==> src/rtl/mldsa_hint_unit.sv <==
// Streaming ML-DSA Decompose/MakeHint/UseHint engine; sec_level (44/65/87) and op latched per job. Macro MLDSA_HINT_GAMMA88_EN compiles in the (q-1)/88 path.
// Latency: 3 cycles from input accept to out_valid, 1 beat/cycle throughput.
// Backpressure: out_ready low with stage 3 full freezes every stage and drops in_ready; no beat is lost or repeated.
module mldsa_hint_unit #(
    parameter int Q       = 8380417,
    parameter int COEFF_W = 23,
    parameter int N       = 256,
    parameter int CNT_W   = 12
) (
    input  logic               clk,
    input  logic               rst_n,
    input  logic               start,
    input  logic [1:0]         sec_level,
    input  logic               op,
    input  logic               in_valid,
    output logic               in_ready,
    input  logic [COEFF_W-1:0] in_a,
    input  logic [COEFF_W-1:0] in_b,
    output logic               out_valid,
    input  logic               out_ready,
    output logic [5:0]         out_data,
    output logic               busy,
    output logic               done,
    output logic [CNT_W-1:0]   hint_count,
    output logic               omega_err,
    output logic               mode_err
);

`ifdef MLDSA_HINT_GAMMA88_EN
    localparam bit G88_EN = 1'b1;
`else
    localparam bit G88_EN = 1'b0;
`endif
    localparam int          CW      = $clog2(N);
    localparam logic [31:0] TWO_G32 = 32'((Q - 1) / 16);
    localparam logic [31:0] TWO_G88 = 32'((Q - 1) / 44);
    localparam int          HALF_Q  = (Q - 1) / 2;

    // Returns {r0 > 0, r1}. r1 comes from a rounded reciprocal multiply; the top
    // bucket (r1 = m) folds to 0 and r0 is re-centred, which yields the r0 = -1
    // special case at r = q-1 without a separate compare.
    function automatic logic [6:0] decompose(input logic [COEFF_W-1:0] a, input logic g88);
        logic [31:0] t;
        logic [31:0] r1;
        int          r0;
        t = (32'(a) + 32'd127) >> 7;
        if (g88) begin
            r1 = (t * 32'd11275 + 32'd8388608) >> 24;
            if (r1 > 32'd43) r1 = 32'd0;
        end else begin
            r1 = ((t * 32'd1025 + 32'd2097152) >> 22) & 32'd15;
        end
        r0 = $signed(32'(a)) - $signed(r1 * (g88 ? TWO_G88 : TWO_G32));
        if (r0 > HALF_Q) r0 = r0 - Q;
        return {r0 > 0, r1[5:0]};
    endfunction

    logic               busy_q, busy_d, op_q, op_d, g88_q, g88_d;
    logic [2:0]         last_poly_q, last_poly_d;
    logic [6:0]         omega_q, omega_d;
    logic [CW-1:0]      in_coeff_q, in_coeff_d, out_coeff_q, out_coeff_d;
    logic [2:0]         in_poly_q, in_poly_d, out_poly_q, out_poly_d;
    logic               in_fin_q, in_fin_d;
    logic [CNT_W-1:0]   hint_count_q, hint_count_d;
    logic               omega_err_q, omega_err_d, mode_err_q, mode_err_d, done_q, done_d;
    logic               s1_vld_q, s1_vld_d, s1_h_q, s1_h_d;
    logic [COEFF_W-1:0] s1_r_q, s1_r_d, s1_s_q, s1_s_d;
    logic               s2_vld_q, s2_vld_d, s2_r0p_q, s2_r0p_d, s2_h_q, s2_h_d;
    logic [5:0]         s2_r1r_q, s2_r1r_d, s2_r1s_q, s2_r1s_d;
    logic               s3_vld_q, s3_vld_d;
    logic [5:0]         s3_dat_q, s3_dat_d;

    logic               g88, adv, in_fire, out_fire, last_out, sec_ok, wrap;
    logic [2:0]         sec_last;
    logic [6:0]         sec_omega;
    logic [COEFF_W:0]   sum_raw;
    logic [COEFF_W-1:0] sum_mod;
    logic [6:0]         dec_r, dec_s;
    logic [5:0]         m_max, res;

    assign g88      = G88_EN & g88_q;
    assign adv      = !s3_vld_q || out_ready;
    assign in_ready = busy_q && !in_fin_q && adv;
    assign in_fire  = in_valid && in_ready;
    assign out_fire = s3_vld_q && out_ready;
    assign last_out = out_fire && (out_poly_q == last_poly_q) && (out_coeff_q == CW'(N - 1));
    assign sum_raw  = {1'b0, in_a} + {1'b0, in_b};
    assign wrap     = sum_raw >= (COEFF_W + 1)'(Q);
    assign sum_mod  = in_a + in_b - (wrap ? COEFF_W'(Q) : '0);
    assign dec_r    = decompose(s1_r_q, g88);
    assign dec_s    = decompose(s1_s_q, g88);
    assign m_max    = g88 ? 6'd43 : 6'd15;

    // Stage-3 result: hint bit for MakeHint, adjusted high bits for UseHint.
    always_comb begin
        res = s2_r1r_q;
        if (!op_q)             res = {5'd0, s2_r1r_q != s2_r1s_q};
        else if (!s2_h_q)      res = s2_r1r_q;
        else if (s2_r0p_q)     res = (s2_r1r_q == m_max) ? 6'd0 : s2_r1r_q + 6'd1;
        else                   res = (s2_r1r_q == 6'd0) ? m_max : s2_r1r_q - 6'd1;
    end

    // Job control, beat counters, hint accounting and pipeline advance.
    always_comb begin
        busy_d = busy_q;   op_d = op_q;   g88_d = g88_q;
        last_poly_d = last_poly_q;   omega_d = omega_q;
        in_coeff_d = in_coeff_q;     in_poly_d = in_poly_q;     in_fin_d = in_fin_q;
        out_coeff_d = out_coeff_q;   out_poly_d = out_poly_q;
        hint_count_d = hint_count_q; omega_err_d = omega_err_q; mode_err_d = mode_err_q;
        done_d = 1'b0;
        s1_vld_d = s1_vld_q; s1_r_d = s1_r_q; s1_s_d = s1_s_q; s1_h_d = s1_h_q;
        s2_vld_d = s2_vld_q; s2_r1r_d = s2_r1r_q; s2_r1s_d = s2_r1s_q; s2_r0p_d = s2_r0p_q; s2_h_d = s2_h_q;
        s3_vld_d = s3_vld_q; s3_dat_d = s3_dat_q;
        sec_ok = 1'b0; sec_last = 3'd0; sec_omega = 7'd0;
        case (sec_level)
            2'd0:    begin sec_ok = G88_EN; sec_last = 3'd3; sec_omega = 7'd80; end
            2'd1:    begin sec_ok = 1'b1;   sec_last = 3'd5; sec_omega = 7'd55; end
            2'd2:    begin sec_ok = 1'b1;   sec_last = 3'd7; sec_omega = 7'd75; end
            default: begin sec_ok = 1'b0;   sec_last = 3'd0; sec_omega = 7'd0;  end
        endcase

        if (!busy_q && start) begin
            hint_count_d = '0; omega_err_d = 1'b0;
            in_coeff_d = '0; in_poly_d = '0; in_fin_d = 1'b0;
            out_coeff_d = '0; out_poly_d = '0;
            if (sec_ok) begin
                busy_d = 1'b1; op_d = op; g88_d = (sec_level == 2'd0);
                last_poly_d = sec_last; omega_d = sec_omega; mode_err_d = 1'b0;
            end else begin
                mode_err_d = 1'b1; done_d = 1'b1;
            end
        end

        if (in_fire) begin
            if (in_coeff_q == CW'(N - 1)) begin
                in_coeff_d = '0;
                if (in_poly_q == last_poly_q) in_fin_d  = 1'b1;
                else                          in_poly_d = in_poly_q + 3'd1;
            end else begin
                in_coeff_d = in_coeff_q + 1'b1;
            end
        end

        if (out_fire) begin
            if (!op_q && s3_dat_q[0] && (hint_count_q != {CNT_W{1'b1}}))
                hint_count_d = hint_count_q + 1'b1;
            if (out_coeff_q == CW'(N - 1)) begin
                out_coeff_d = '0;
                out_poly_d  = out_poly_q + 3'd1;
            end else begin
                out_coeff_d = out_coeff_q + 1'b1;
            end
            if (last_out) begin
                busy_d = 1'b0; done_d = 1'b1; in_fin_d = 1'b0;
            end
        end

        if (busy_q && !op_q)
            omega_err_d = omega_err_q || (hint_count_d > CNT_W'(omega_q));

        if (adv) begin
            s1_vld_d = in_fire;  s1_r_d = in_a; s1_s_d = sum_mod; s1_h_d = in_b[0];
            s2_vld_d = s1_vld_q; s2_r1r_d = dec_r[5:0]; s2_r0p_d = dec_r[6];
            s2_r1s_d = dec_s[5:0]; s2_h_d = s1_h_q;
            s3_vld_d = s2_vld_q; s3_dat_d = res;
        end
    end

    // State register with synchronous active-low reset.
    always_ff @(posedge clk) begin
        if (!rst_n) begin
            busy_q <= 1'b0; op_q <= 1'b0; g88_q <= 1'b0; last_poly_q <= '0; omega_q <= '0;
            in_coeff_q <= '0; in_poly_q <= '0; in_fin_q <= 1'b0; out_coeff_q <= '0; out_poly_q <= '0;
            hint_count_q <= '0; omega_err_q <= 1'b0; mode_err_q <= 1'b0; done_q <= 1'b0;
            s1_vld_q <= 1'b0; s1_r_q <= '0; s1_s_q <= '0; s1_h_q <= 1'b0;
            s2_vld_q <= 1'b0; s2_r1r_q <= '0; s2_r1s_q <= '0; s2_r0p_q <= 1'b0; s2_h_q <= 1'b0;
            s3_vld_q <= 1'b0; s3_dat_q <= '0;
        end else begin
            busy_q <= busy_d; op_q <= op_d; g88_q <= g88_d; last_poly_q <= last_poly_d; omega_q <= omega_d;
            in_coeff_q <= in_coeff_d; in_poly_q <= in_poly_d; in_fin_q <= in_fin_d;
            out_coeff_q <= out_coeff_d; out_poly_q <= out_poly_d;
            hint_count_q <= hint_count_d; omega_err_q <= omega_err_d; mode_err_q <= mode_err_d; done_q <= done_d;
            s1_vld_q <= s1_vld_d; s1_r_q <= s1_r_d; s1_s_q <= s1_s_d; s1_h_q <= s1_h_d;
            s2_vld_q <= s2_vld_d; s2_r1r_q <= s2_r1r_d; s2_r1s_q <= s2_r1s_d; s2_r0p_q <= s2_r0p_d; s2_h_q <= s2_h_d;
            s3_vld_q <= s3_vld_d; s3_dat_q <= s3_dat_d;
        end
    end

    assign out_valid  = s3_vld_q;
    assign out_data   = s3_dat_q;
    assign busy       = busy_q;
    assign done       = done_q;
    assign hint_count = hint_count_q;
    assign omega_err  = omega_err_q;
    assign mode_err   = mode_err_q;

endmodule

==> config.mk <==
export PLATFORM = ihp-sg13g2
export DESIGN_NAME = mldsa_hint_unit
export DESIGN_NICKNAME = d
export VERILOG_FILES = /design/src/rtl/mldsa_hint_unit.sv
export SDC_FILE = /design/constraint.sdc
export NUM_CORES = 1
export LEC_CHECK = 0
export BUFFER_PORTS_ARGS = -buffer_cell sg13g2_buf_1
export CORE_ASPECT_RATIO = 1.25
export CORE_MARGIN = 30
export CORE_UTILIZATION = 48
export CTS_BUF_LIST = sg13g2_buf_4 sg13g2_buf_8 sg13g2_buf_16
export DETAILED_ROUTE_END_ITERATION = 6
export PLACE_DENSITY_LB_ADDON = 0.05
export SKIP_LAST_GASP = 1
export SYNTH_ARGS = -nofsm -noshare
export SYNTH_HDL_FRONTEND = slang
export SYNTH_SLANG_ARGS = --single-unit
==> constraint.sdc <==
create_clock -name clk -period 10.3 [get_ports clk]
set_input_delay 0 -clock clk [delete_from_list [all_inputs] [get_ports clk]]
set_output_delay 0 -clock clk [all_outputs]
set_load 0.05 [all_outputs]
---- Word level (Yosys, flattened, before mapping) ----
Index checks and enable logic that the tools add are counted.
operators by class
  $add $sub $neg .......................... 16
  multiply operators ...................... 3
  order comparisons ....................... 4
  eq/ne operators ......................... 9
  multiplexer cells ....................... 41
  reductions and logical operators ........ 23
operator list
  operator                                                                               count
  26-bit by 22-bit adder with 26-bit output, second input constant                       2
  17-bit by 11-bit multiplier with 26-bit output, second input constant                  2
  23-bit by 7-bit adder with 24-bit output, second input constant                        2
  8-bit 2-to-1 mux                                                                       5
  12-bit 2-to-1 mux                                                                      3
  32-bit by 1-bit greater-than comparator with 1-bit output, second input constant       1
  32-bit 2-to-1 mux                                                                      1
  24-bit by 24-bit subtractor with 25-bit output, second input constant                  1
  23-bit by 23-bit adder with 24-bit output                                              1
  24-bit by 23-bit greater-or-equal comparator with 1-bit output, second input constant  1
  24-bit by 23-bit greater-than comparator with 1-bit output, second input constant      1
  6-bit 2-to-1 mux                                                                       4
  23-bit by 23-bit subtractor with 24-bit output                                         1
  23-bit adder                                                                           1
  23-bit 2-to-1 mux                                                                      1
  23-bit subtractor                                                                      1
  3-bit 2-to-1 mux                                                                       7
  7-bit case mux with 3 select lines                                                     1
  1-bit 2-to-1 mux                                                                       17
  8-bit by 1-bit adder with 8-bit output, second input constant                          2
  8-bit == test, second input constant                                                   2
  4-bit by 10-bit multiplier with 14-bit output, second input constant                   1
  12-bit by 1-bit adder with 12-bit output, second input constant                        1
  12-bit by 7-bit greater-than comparator with 1-bit output                              1
  19 further kinds                                                                       36
storage, ports and cells
  bits in registers ....................... 116
  input port bits ......................... 54
  output and inout bits ................... 24
  logic and storage cells ................. 120

---- Longest topological paths before layout ----
Gate-level depths: netlist of the first run.
  depth after elaboration ................. 8
  mapped depth ............................ 27
  mapped depth without buffers ............ 21

---- Least setup slack after synthesis of the first run ----
No wires, ideal clock.
  kind .................................... input to register
  start ................................... input in_a[15]
  end ..................................... register s1_s_q[22]
  library setup time ...................... 0.118 ns
  arrival time ............................ 3.258 ns
  required time ........................... 10.182 ns
  slack ................................... 6.923 ns
  cell stages on the path ................. 24
  path buffers ............................ 3
  cell sequence ........................... buf_8 -> xnor2_1 -> or4_1 -> nor3_1 -> mux2_1 -> nor3_1 -> o21ai_1 -> or4_1 -> a221oi_1 -> a21o_2 -> buf_8 -> mux2_1 -> nand4_1 -> a21o_1 -> buf_4 -> a21o_1 -> a221oi_1 -> or3_1 -> nand3_1 -> o21ai_1 -> nand4_1 -> nand4_1 -> mux2_1 -> nand2_1
on the way
  cells in the longest elaborated chain, start to end .. 4
  elaborated cells between the ends (all ways) .. 5
  those cells by class .................... 3 x add/sub; 1 x order compare; 1 x mux
RTL lines
  item                                                            RTL line  RTL
  start: declaration                                              17        input logic [COEFF_W-1:0] in_a,
  23-bit by 23-bit adder with 24-bit output                       87        assign sum_raw = {1'b0, in_a} + {1'b0, in_b};
  24-bit by 23-bit greater-or-equal comparator with 1-bit output  88        assign wrap = sum_raw >= (COEFF_W + 1)'(Q);
  23-bit 2-to-1 mux                                               89        assign sum_mod = in_a + in_b - (wrap ? COEFF_W'(Q) : '0);
  23-bit subtractor (*)                                           89
  end signal: assignment                                          183       s1_vld_q <= s1_vld_d; s1_r_q <= s1_r_d; s1_s_q <= s1_s_d; s1_h_q <= s1_h_d;
  end: declaration                                                67        logic [COEFF_W-1:0] s1_r_q, s1_r_d, s1_s_q, s1_s_d;
Mark *: on every way between the ends. The rest lies on a longest branch, timed or not.
A chain may end at the register's enable or synchronous reset.

---- Worst setup path in the final report of the first run ----
  start ................................... input in_a[6]
  end ..................................... register s1_s_q[22]
The elaborated chain is that of the path after synthesis.

==> impl_metrics.py, run 1 <==
metrics = {
    "critical_path": {
        "path_delay_family": "compound AO/OA/AOI/OAI gates",
        "path_buf_inv": 4,
        "critical_path.startpoint_type": "input port",
        "cp_slowest_cell": "dlygate4sd3_1",
        "path_common_cell": "nand4_1",
        "worstPathRequired_ns": 10.48,
        "crit_fanout": 6,
        "slowest_delay_ns": 0.35,
        "cp-end-kind": "register",
        "cp.arrival_ns": 4.47,
        "criticalPathCategory": "in -> reg",
    },
    "pwr": {
        "p_leak_uw": 1.20,
        "power_uw": 1260,
        "power_density_nw_per_um2": 61.6,
        "vdd_drop_max_mv": 1.26,
    },
    "synthesis": {
        "ys_seq_elements": 110,
        "synth.avg_cell_area_um2": 12.4,
        "synth_area_um2": 18900,
        "ys_types": 38,
        "yosysWarnings": 1,
        "synth-main-ff-cell": "dfrbpq_1",
        "seq_area_frac_synth_pct": 28.6,
        "synthCells": 1519,
    },
    "routing": {
        "ant_nets": 0,
        "post_drt_wl_per_cell_um": 24.2,
        "vias": 10529,
        "drt_iter0_markers": 581,
        "first_pass_iters": 4,
        "drcViolationCount": 0,
        "routed_wl_mm": 40.7,
        "viasPerCell": 6.26,
    },
    "sta": {
        "rsz0062_at_grt": "no",
        "setup_viol": 0,
        "drv_slew": 0,
        "finalCritPeriodShare_pct": 41.6,
        "clock_skew_ns": 0.00396,
        "worst_slew_pin_slew_ns": 0.466,
        "fin_crit_ns": 4.29,
        "worst_slack_ns": 6.01,
        "fanout_violations": 1,
        "fmax_ghz": 0.233,
        "hold_violations": 0,
        "slew_headroom_pct": 81.4,
        "setup_tns_ns": 0,
    },
    "global_route": {
        "grt_overflow": 0,
        "first_global_vias": 10219,
        "grt_pass1_wl_mm": 64.0,
        "antenna_found_initial": 0,
        "grtUsageTotal_pct": 7.96,
        "grt_start_max_net_pins": 17,
    },
    "flow_run": {
        "cap_violations": 0,
    },
    "clock_network": {
        "clkTransAtPathRegs_ns": 0.03,
        "h-tree-depth": 4,
        "cts_tree": "built",
        "cts_buffers": 17,
        "cts.path.max_buffers": 2,
        "cts.sinks": 110,
        "cts_setup_buffers": 0,
        "root_buffer": "buf_8",
        "clkLatencyLatePin_ns": 0.30,
    },
    "outcome": {
        "outcome": "finished, violations left",
        "violations": "fanout limit",
    },
    "floorplan": {
        "coreArea_um2": 38700,
        "dieArea_um2": 66800,
        "num_rows": 58,
        "io-pin-count": 78,
        "die_w_um": 237,
        "fp.dieH_um": 282,
        "start_util_pct": 48.7,
        "nWellTaps": 0,
    },
    "placement": {
        "globalplace.congestion": 0.507,
        "place_hpwl_mm": 33.3,
        "place_ws_ns": 6.13,
        "placed_area_um2": 19500,
        "numPortBuffers": 75,
    },
    "final_layout": {
        "drive_above_1_share_pct": 1.66,
        "area_growth_pct": 8.71,
        "mostFrequentLayoutCell": "nand2_1",
        "layout_common_cells": "189 x nand2_1, 182 x nor2_1, 155 x buf_1",
        "n_antenna_cell": 0,
        "nets": 1736,
        "final_cell_area_um2": 20500,
    },
    "hold_path": {
        "hold_path.class": "in -> reg",
    },
}
-- state kept, by name, indices dropped and copies added, names as in the netlist, 4 cells and up --
register	cells
s1_r_q	23
out_data	4
s2_r1r_q	4
omega_q	4
in_coeff_q	8
out_coeff_q	8
s2_r1s_q	4
hint_count	12
s1_s_q	23
-- per-stage QoR --
| stage | hold WS [ns] | utilization [%] | std cells |
|---|---|---|---|
| final | 0.0187 | 52.9 | 1682 |
| after global routing | 0.0262 | 52.9 | 1682 |
| after CTS | 0.00576 | 52.9 | 1682 |
| after detailed placement | 0.183 | 50.4 | 1649 |
| after global placement | 0.170 | 50.4 | 1649 |
| after floorplan | 0.106 | - | 1629 |
-- cell type report --
type	count	area [um2]
clock inverter	2	10.9
sequential	110	5390
inverter	60	328
clock buffer	17	749
fill	2367	18200
tie	112	813
timing repair buffer	169	1350
multi-input combinational	1212	11900
-- cells in the mapped netlist (all sizes together), types with 10 or more instances --
| library cell | count | area share, % |
|---|---|---|
| nand2 | 189 | 7.3 |
| nand2b | 18 | 0.87 |
| and3 | 20 | 1.3 |
| a221oi | 27 | 2.1 |
| buf | 135 | 6.7 |
| nor4 | 26 | 1.5 |
| o21ai | 134 | 6.4 |
| a21oi | 149 | 7.3 |
| nand4 | 29 | 1.7 |
| nor2 | 186 | 7.2 |
| or2 | 23 | 1.1 |
| or4 | 10 | 0.78 |
| a21o | 24 | 1.6 |
| a22oi | 38 | 2.2 |
| nand3 | 42 | 2.0 |
| nor2b | 15 | 0.72 |
| nand3b | 17 | 1.1 |
| nor3 | 73 | 3.6 |
| xor2 | 36 | 2.8 |
| inv | 60 | 1.7 |
| dfrbpq | 110 | 29 |
| xnor2 | 85 | 6.5 |
| and2 | 39 | 1.9 |
| mux2 | 19 | 1.8 |
-- layer usage --
layer | vias to the layer above | share of wire [%] | track usage, % | wire (um)
Metal1 | 5499 | - | - | -
Metal2 | 4805 | 56 | 20.9 | 22600
Metal3 | 223 | 41 | 11.7 | 16700
Metal4 | 2 | 3.3 | 0.122 | 1340
Metal5 | - | 0.039 | 0 | 16
-- worst min-delay path: stages --
cell and delay, ns:
buf_1 0.14, nand2_1 0.08, a21oi_1 0.06
-- worst paths after layout --
kind,startpoint,end,slack [ns],depth (start not counted)
max reg2reg,s1_r_q[13],s2_r0p_q,6.39,20
min reg2reg,in_fin_q,in_fin_q,0.29,2
max,in_a[6],s1_s_q[22],6.01,25
min,in_a[1],s1_r_q[1],0.02,3
-- report_power, final --
part | switching (uW) | total [uW] | internal (uW)
combinational | 165 | 268 | 103
clock | 121 | 355 | 233
sequential | 22.3 | 640 | 618
-- cell families after synthesis --
| kind of cell | after synthesis | synth area share [%] |
|---|---|---|
| DFF | 110 | 28.6 |
| buffers and inverters | 195 | 8.48 |
| and+or+nand+nor | 699 | 31.9 |
| xor gates and xnor gates | 121 | 9.31 |
| other | 2 | 0.0770 |
| muxes | 20 | 2.03 |
| AOI/OAI and AO/OA | 372 | 19.6 |
-- repair_timing --
action | CTS | global route
endpoints found under the hold margin | 18 | 0
gates resized for setup | 0 | 0
hold buffers | 14 | 0
(Power assumes the default switching activity.)
==> run 2: changes to the inputs <==
--- a/config.mk
+++ b/config.mk
@@ -5,6 +5,7 @@
 export SDC_FILE = /design/constraint.sdc
 export NUM_CORES = 1
 export LEC_CHECK = 0
+export ABC_AREA = 1
 export BUFFER_PORTS_ARGS = -buffer_cell sg13g2_buf_1
 export CORE_ASPECT_RATIO = 1.25
 export CORE_MARGIN = 30
==> constraint.sdc (replaced) <==
create_clock -name clk -period 3.7 [get_ports clk]
set_input_delay 0 -clock clk [delete_from_list [all_inputs] [get_ports clk]]
set_output_delay 0 -clock clk [all_outputs]
set_load 0.05 [all_outputs]
==> run 2 against run 1 <==
The flow finishes with violations (fanout limit, setup timing). Clock skew is 0.0019 ns higher. Non-clock buffer count is 87 higher. Core utilization is 7.1 points higher. Clock power grew to 2.8 times the previous value. Combinational power is 150% higher. Synthesized area is 19% lower. Via count is 22% lower. Cell area is 8.3% lower. Sequential power grew to 2.8 times the previous value.
==> impl_metrics.py, run 2 <==
metrics = {
    "global_route": {
        "first_global_vias": 8136,
        "grtUsageTotal_pct": 7.18,
        "busiest_layer": "Metal2",
        "gr-usage-metal4_pct": 0,
        "globalRoutemetal2Util_pct": 19.3,
        "antenna_found_initial": 0,
        "grt_start_max_net_pins": 17,
        "grt_pass1_wl_mm": 49.1,
        "grt_util_metal3_pct": 10.3,
        "grt_overflow": 0,
    },
    "placement": {
        "globalplace.congestion": 0.540,
        "place_ws_ns": -0.359,
        "numPortBuffers": 75,
        "place_hpwl_mm": 25.1,
    },
    "pwr": {
        "switchingPower_uw": 769,
        "share_comb_of_total_power_pct": 19.5,
        "power_density_nw_per_um2": 182,
        "internal_power_uw": 2660,
        "p_clk_share_pct": 28.9,
        "vdd_drop_max_mv": 5.59,
        "seq_power_share_pct": 51.6,
        "swShare_pct": 22.4,
        "power_uw": 3430,
        "p_leak_uw": 0.862,
    },
    "clock_network": {
        "cts_buffers": 17,
        "cts_tree": "built",
        "root_buffer": "buf_8",
        "h-tree-depth": 4,
        "clkTransAtPathRegs_ns": 0.03,
        "cts.sinks": 110,
        "cts.path.max_buffers": 2,
        "clkLatencyLatePin_ns": 0.30,
    },
    "outcome": {
        "violations": "fanout limit, setup timing",
        "outcome": "finished, violations left",
    },
    "routing": {
        "vias": 8262,
        "routed_wl_mm": 30.4,
        "post_drt_wl_per_cell_um": 19.1,
        "drt_iter0_markers": 367,
        "ant_nets": 0,
        "drcViolationCount": 0,
        "viasPerCell": 5.20,
        "first_pass_iters": 5,
    },
    "synthesis": {
        "synthCells": 1239,
        "synth.avg_cell_area_um2": 12.4,
        "ys_seq_elements": 110,
        "seq_area_frac_synth_pct": 35.1,
        "yosys.area.top_type": "dfrbpq_1",
        "synth.most_common_cell": "nand2_1",
        "synth_area_leaders": "dfrbpq_1 35%, nand2_1 9.4%, o21ai_1 7.1%",
        "yosysWarnings": 1,
        "synth_commonest_cells": "200 x nand2_1, 153 x inv_1, 139 x nor2_1",
        "synth-main-ff-cell": "dfrbpq_1",
        "ys_types": 39,
        "synth_area_um2": 15400,
        "synth_top_area_share_pct": 35.1,
    },
    "sta": {
        "setup_tns_ns": -0.140,
        "fmax_ghz": 0.260,
        "hold_violations": 0,
        "fin_crit_ns": 3.84,
        "rsz0062_at_grt": "yes",
        "fanout_violations": 1,
        "slew_headroom_pct": 85.3,
        "finalCritPeriodShare_pct": 104,
        "clock_skew_ns": 0.00585,
        "drv_slew": 0,
        "worst_slack_ns": -0.140,
        "worst_slew_pin_slew_ns": 0.368,
        "setup_viol": 1,
    },
    "floorplan": {
        "num_rows": 52,
        "die_w_um": 220,
        "fp.dieH_um": 260,
        "start_util_pct": 49.0,
        "coreArea_um2": 31300,
        "dieArea_um2": 57200,
        "io-pin-count": 78,
        "nWellTaps": 0,
    },
    "critical_path": {
        "r2r_start": "s1_r_q[4]",
        "slowest_delay_ns": 0.19,
        "cp_slowest_cell": "dfrbpq_1",
        "critical_path.startpoint_type": "register",
        "cp-end-kind": "register",
        "cp.arrival_ns": 4.01,
        "path_common_cell": "nor2_2",
        "criticalPathCategory": "reg -> reg",
        "r2r_slack_ns": -0.14,
        "crit_start": "s1_r_q[4]",
        "crit_fanout": 4,
        "worstPathRequired_ns": 3.87,
    },
    "flow_run": {
        "cap_violations": 0,
    },
    "final_layout": {
        "area_growth_pct": 22.4,
        "layout_common_cells": "223 x buf_1, 178 x nand2_1, 155 x inv_1",
        "nets": 1643,
        "n_antenna_cell": 0,
        "drive_above_1_share_pct": 9.19,
        "mostFrequentLayoutCell": "buf_1",
    },
    "hold_path": {
        "min_from": "in_a[8]",
        "hold_path.class": "in -> reg",
    },
}
## run 2: cell count changes in the layout (fill, tap and decap cells not counted), sizes merged, moves of 20 or more
cell    change
nor2b      +24
inv       +107
a221oi     -20
nor3       -52
a22oi      -30
a21oi      -30
nor2       -32
nand2      +53
buf        +77
nand4      -20
and2       -30
## run 2: kinds of logic (layout without fill, tap and decap cells)
| group | after synthesis | in the layout | share of synthesized area [%] |
|---|---|---|---|
| xor gates and xnor gates | 96 | 96 | 9.07 |
| buffers and inverters | 202 | 442 | 8.72 |
| AOI/OAI and AO/OA | 261 | 261 | 16.1 |
| DFF | 110 | 110 | 35.1 |
| and+or+nand+nor | 568 | 568 | 31.0 |
| other | 2 | 112 | 0.0945 |
## run 2: final timing paths
kind                             endpoint  cells past startpoint
worst max-delay path             s2_r0p_q                     50
worst min-delay path            s1_r_q[8]                      3
worst max register to register   s2_r0p_q                     50
worst min register to register  s1_r_q[1]                      2
## run 2: through the flow
stage          hold WS [ns]  area, um2  utilization [%]  std cells
3_3_place_gp          0.233      17300             55.4       1531
6_report            0.00474      18800             60.0       1589
2_1_floorplan         0.136      16200                -       1349
4_1_cts             0.00556      18600             59.3       1582
5_1_grt              0.0117      18800             60.0       1589
3_5_place_dp          0.239      17300             55.4       1531
## run 2: metal layers
| layer | up-vias | routed length [um] | share of wire, % |
|---|---|---|---|
| Metal1 | 4646 | - | - |
| Metal2 | 3464 | 17400 | 57 |
| Metal3 | 152 | 12000 | 39 |
| Metal4 | 0 | 1010 | 3.3 |
| Metal5 | - | 0 | 0 |
## run 2: final cells by class
| class | instances | area [um2] |
|---|---|---|
| fillers | 1806 | 12500 |
| clock inverters | 2 | 10.9 |
| flip-flops and latches | 110 | 5390 |
| inverters | 167 | 949 |
| clock buffers | 17 | 749 |
| multi-input cells | 925 | 8750 |
| tie cells | 112 | 813 |
| repair buffers | 256 | 2140 |
## run 2: timing repair
action | 4_1_cts | 5_1_grt
gates cloned | 0 | 0
setup buffers | 8 | 10
hold endpoints to repair | 26 | 0
hold buffers | 24 | 0
gates resized for setup | 2 | 42
setup endpoints to repair | 3 | 11
pin swaps | 2 | 19
## run 2: power groups by stage
stage,sequential (uW),combinational [uW],clock (uW)
finish,1770,669,991
global route,1780,754,1050
CTS,1770,645,1010
detailed placement,1780,625,0
global placement,1780,618,0
floorplan,1780,457,0
## run 2: worst max-delay path, delay by kind of cell, from the launching register on
kind            cells  cell delay [ns]
flops               1             0.19
xor+xnor            2             0.23
buf+inv            13             0.62
compound gates      6             0.60
simple gates       29             2.09
==> run 3: changes to the inputs <==
==> constraint.sdc (replaced) <==
create_clock -name clk -period 3.7 [get_ports clk]
set_input_delay 0.555 -clock clk [delete_from_list [all_inputs] [get_ports clk]]
set_output_delay 0.555 -clock clk [all_outputs]
set_load 0.05 [all_outputs]
==> run 3 against run 2 <==
The run still ends with fanout limit, setup timing unresolved. Clock power down 0.6%. Routed wire length up 4.4%. Largest cell class unchanged. Largest power group unchanged. Global-route usage up 0.25 points. Critical path type is now in -> reg.
==> impl_metrics.py, run 3 (same netlist as run 2, synthesis figures left out) <==
metrics = {
    "critical_path": {
        "reg2reg_depth": 48,
        "slowest_delay_ns": 0.19,
        "cp.arrival_ns": 4.30,
        "timing.rr.end": "s2_r0p_q",
        "criticalPathCategory": "in -> reg",
        "path_common_cell": "buf_1",
        "crit_fanout": 3,
        "path_buf_inv": 24,
        "path_delay_family": "buffers and inverters",
        "critical_path.startpoint_type": "input port",
        "worstPathRequired_ns": 3.87,
        "r2r_slack_ns": -0.31,
        "cp-end-kind": "register",
        "r2r_start": "s1_r_q[4]",
        "cp_slowest_cell": "nand4_1",
    },
    "final_layout": {
        "final_util_pct": 62.4,
        "drive_above_1_share_pct": 8.69,
        "layout_common_cells": "367 x buf_1, 179 x nand2_1, 154 x inv_1",
        "nets": 1768,
        "area_growth_pct": 27.3,
        "n_antenna_cell": 0,
        "mostFrequentLayoutCell": "buf_1",
    },
    "clock_network": {
        "cts_buffers": 17,
        "postCtsHoldBufs": 0,
        "clkTransAtPathRegs_ns": 0.03,
        "cts_tree": "built",
        "clkLatencyLatePin_ns": 0.30,
        "cts.path.max_buffers": 2,
        "cts.sinks": 110,
        "h-tree-depth": 4,
        "root_buffer": "buf_8",
    },
    "sta": {
        "fin_crit_ns": 4.13,
        "fmax_ghz": 0.242,
        "whs_ns": 0.286,
        "setup_viol": 12,
        "clock_skew_ns": 0.00449,
        "drv_slew": 0,
        "slew_headroom_pct": 88.0,
        "fanout_violations": 1,
        "worst_slew_pin_slew_ns": 0.301,
        "setup_tns_ns": -2.87,
        "worst_slack_ns": -0.426,
        "finalCritPeriodShare_pct": 112,
        "hold_violations": 0,
        "rsz0062_at_grt": "yes",
    },
    "outcome": {
        "outcome": "finished, violations left",
        "violations": "fanout limit, setup timing",
    },
    "routing": {
        "vias": 8702,
        "drcViolationCount": 0,
        "ant_nets": 0,
        "viasPerCell": 5.08,
        "post_drt_wl_per_cell_um": 18.5,
        "drt_iter0_markers": 436,
        "first_pass_iters": 4,
        "routed_wl_mm": 31.8,
    },
    "global_route": {
        "antenna_found_initial": 0,
        "grt_start_max_net_pins": 17,
        "first_global_vias": 8437,
        "grtUsageTotal_pct": 7.43,
        "grt_overflow": 0,
        "grt_pass1_wl_mm": 50.9,
    },
    "hold_path": {
        "hold_path.class": "reg -> reg",
        "hold_depth": 2,
        "min_from": "out_coeff_q[2]",
        "hold_end": "out_coeff_q[2]",
    },
    "floorplan": {
        "nWellTaps": 0,
        "coreArea_um2": 31300,
        "fp.dieH_um": 260,
        "die_w_um": 220,
        "io-pin-count": 78,
        "dieArea_um2": 57200,
        "start_util_pct": 49.0,
        "num_rows": 52,
    },
    "pwr": {
        "power_density_nw_per_um2": 178,
        "p_leak_uw": 0.804,
        "vdd_drop_max_mv": 3.86,
    },
    "flow_run": {
        "cap_violations": 0,
    },
    "placement": {
        "place_ws_ns": -0.587,
        "place_hpwl_mm": 25.8,
        "globalplace.congestion": 0.540,
        "numPortBuffers": 75,
    },
}
[run 3: cell type report]
class	count	area, um2
Fill cell	1830	11800
Multi-Input combinational cell	925	8730
Sequential cell	110	5390
Timing Repair Buffer	381	2900
Inverter	167	951
Tie cell	112	813
Clock buffer	17	749
Clock inverter	2	10.9
[run 3: how the worst max path moves through the flow]
stage               startpoint    endpoint  slack [ns]  cells after the start
detailed placement     in_b[0]  s1_s_q[22]       -0.59                     60
global route         s1_r_q[4]    s2_r0p_q       -0.76                     49
floorplan              in_b[0]  s1_s_q[21]       -0.20                     58
finish                 in_b[1]   s1_s_q[5]       -0.43                     51
CTS                  s1_r_q[4]    s2_r0p_q       -0.30                     49
global placement       in_b[0]  s1_s_q[22]       -0.50                     61
[run 3: metrics by stage]
stage | power (uW) | std cells | cell area [um2]
global placement | 2430 | 1628 | 18100
detailed placement | 2440 | 1628 | 18100
global route | 3640 | 1714 | 19500
floorplan | 2240 | 1349 | 16200
finish | 3480 | 1714 | 19500
CTS | 3490 | 1732 | 19600
[run 3: worst min-delay path: cells and delay by family, from the launching register on]
kind,cells,cell delay [ns]
flops,1,0.17
simple gates,1,0.03
compound gates,1,0.04
[run 3: per-layer routing]
metal	vias to the layer above	track usage, %	wire length (um)
Metal1	4889	-	-
Metal2	3653	20.4	18500
Metal3	160	10.3	12000
Metal4	0	0.0375	1290
Metal5	-	0	0
[run 3: power breakdown]
group	internal, uW	switching, uW
sequential	1720	42.7
combinational	324	406
clock	649	336
[run 3: repair_timing]
action | in CTS | in global routing
setup buffers | 85 | 33
pin swaps | 24 | 25
gates resized for setup | 16 | 24
setup endpoints to repair | 9 | 18
endpoints found under the hold margin | 0 | 0
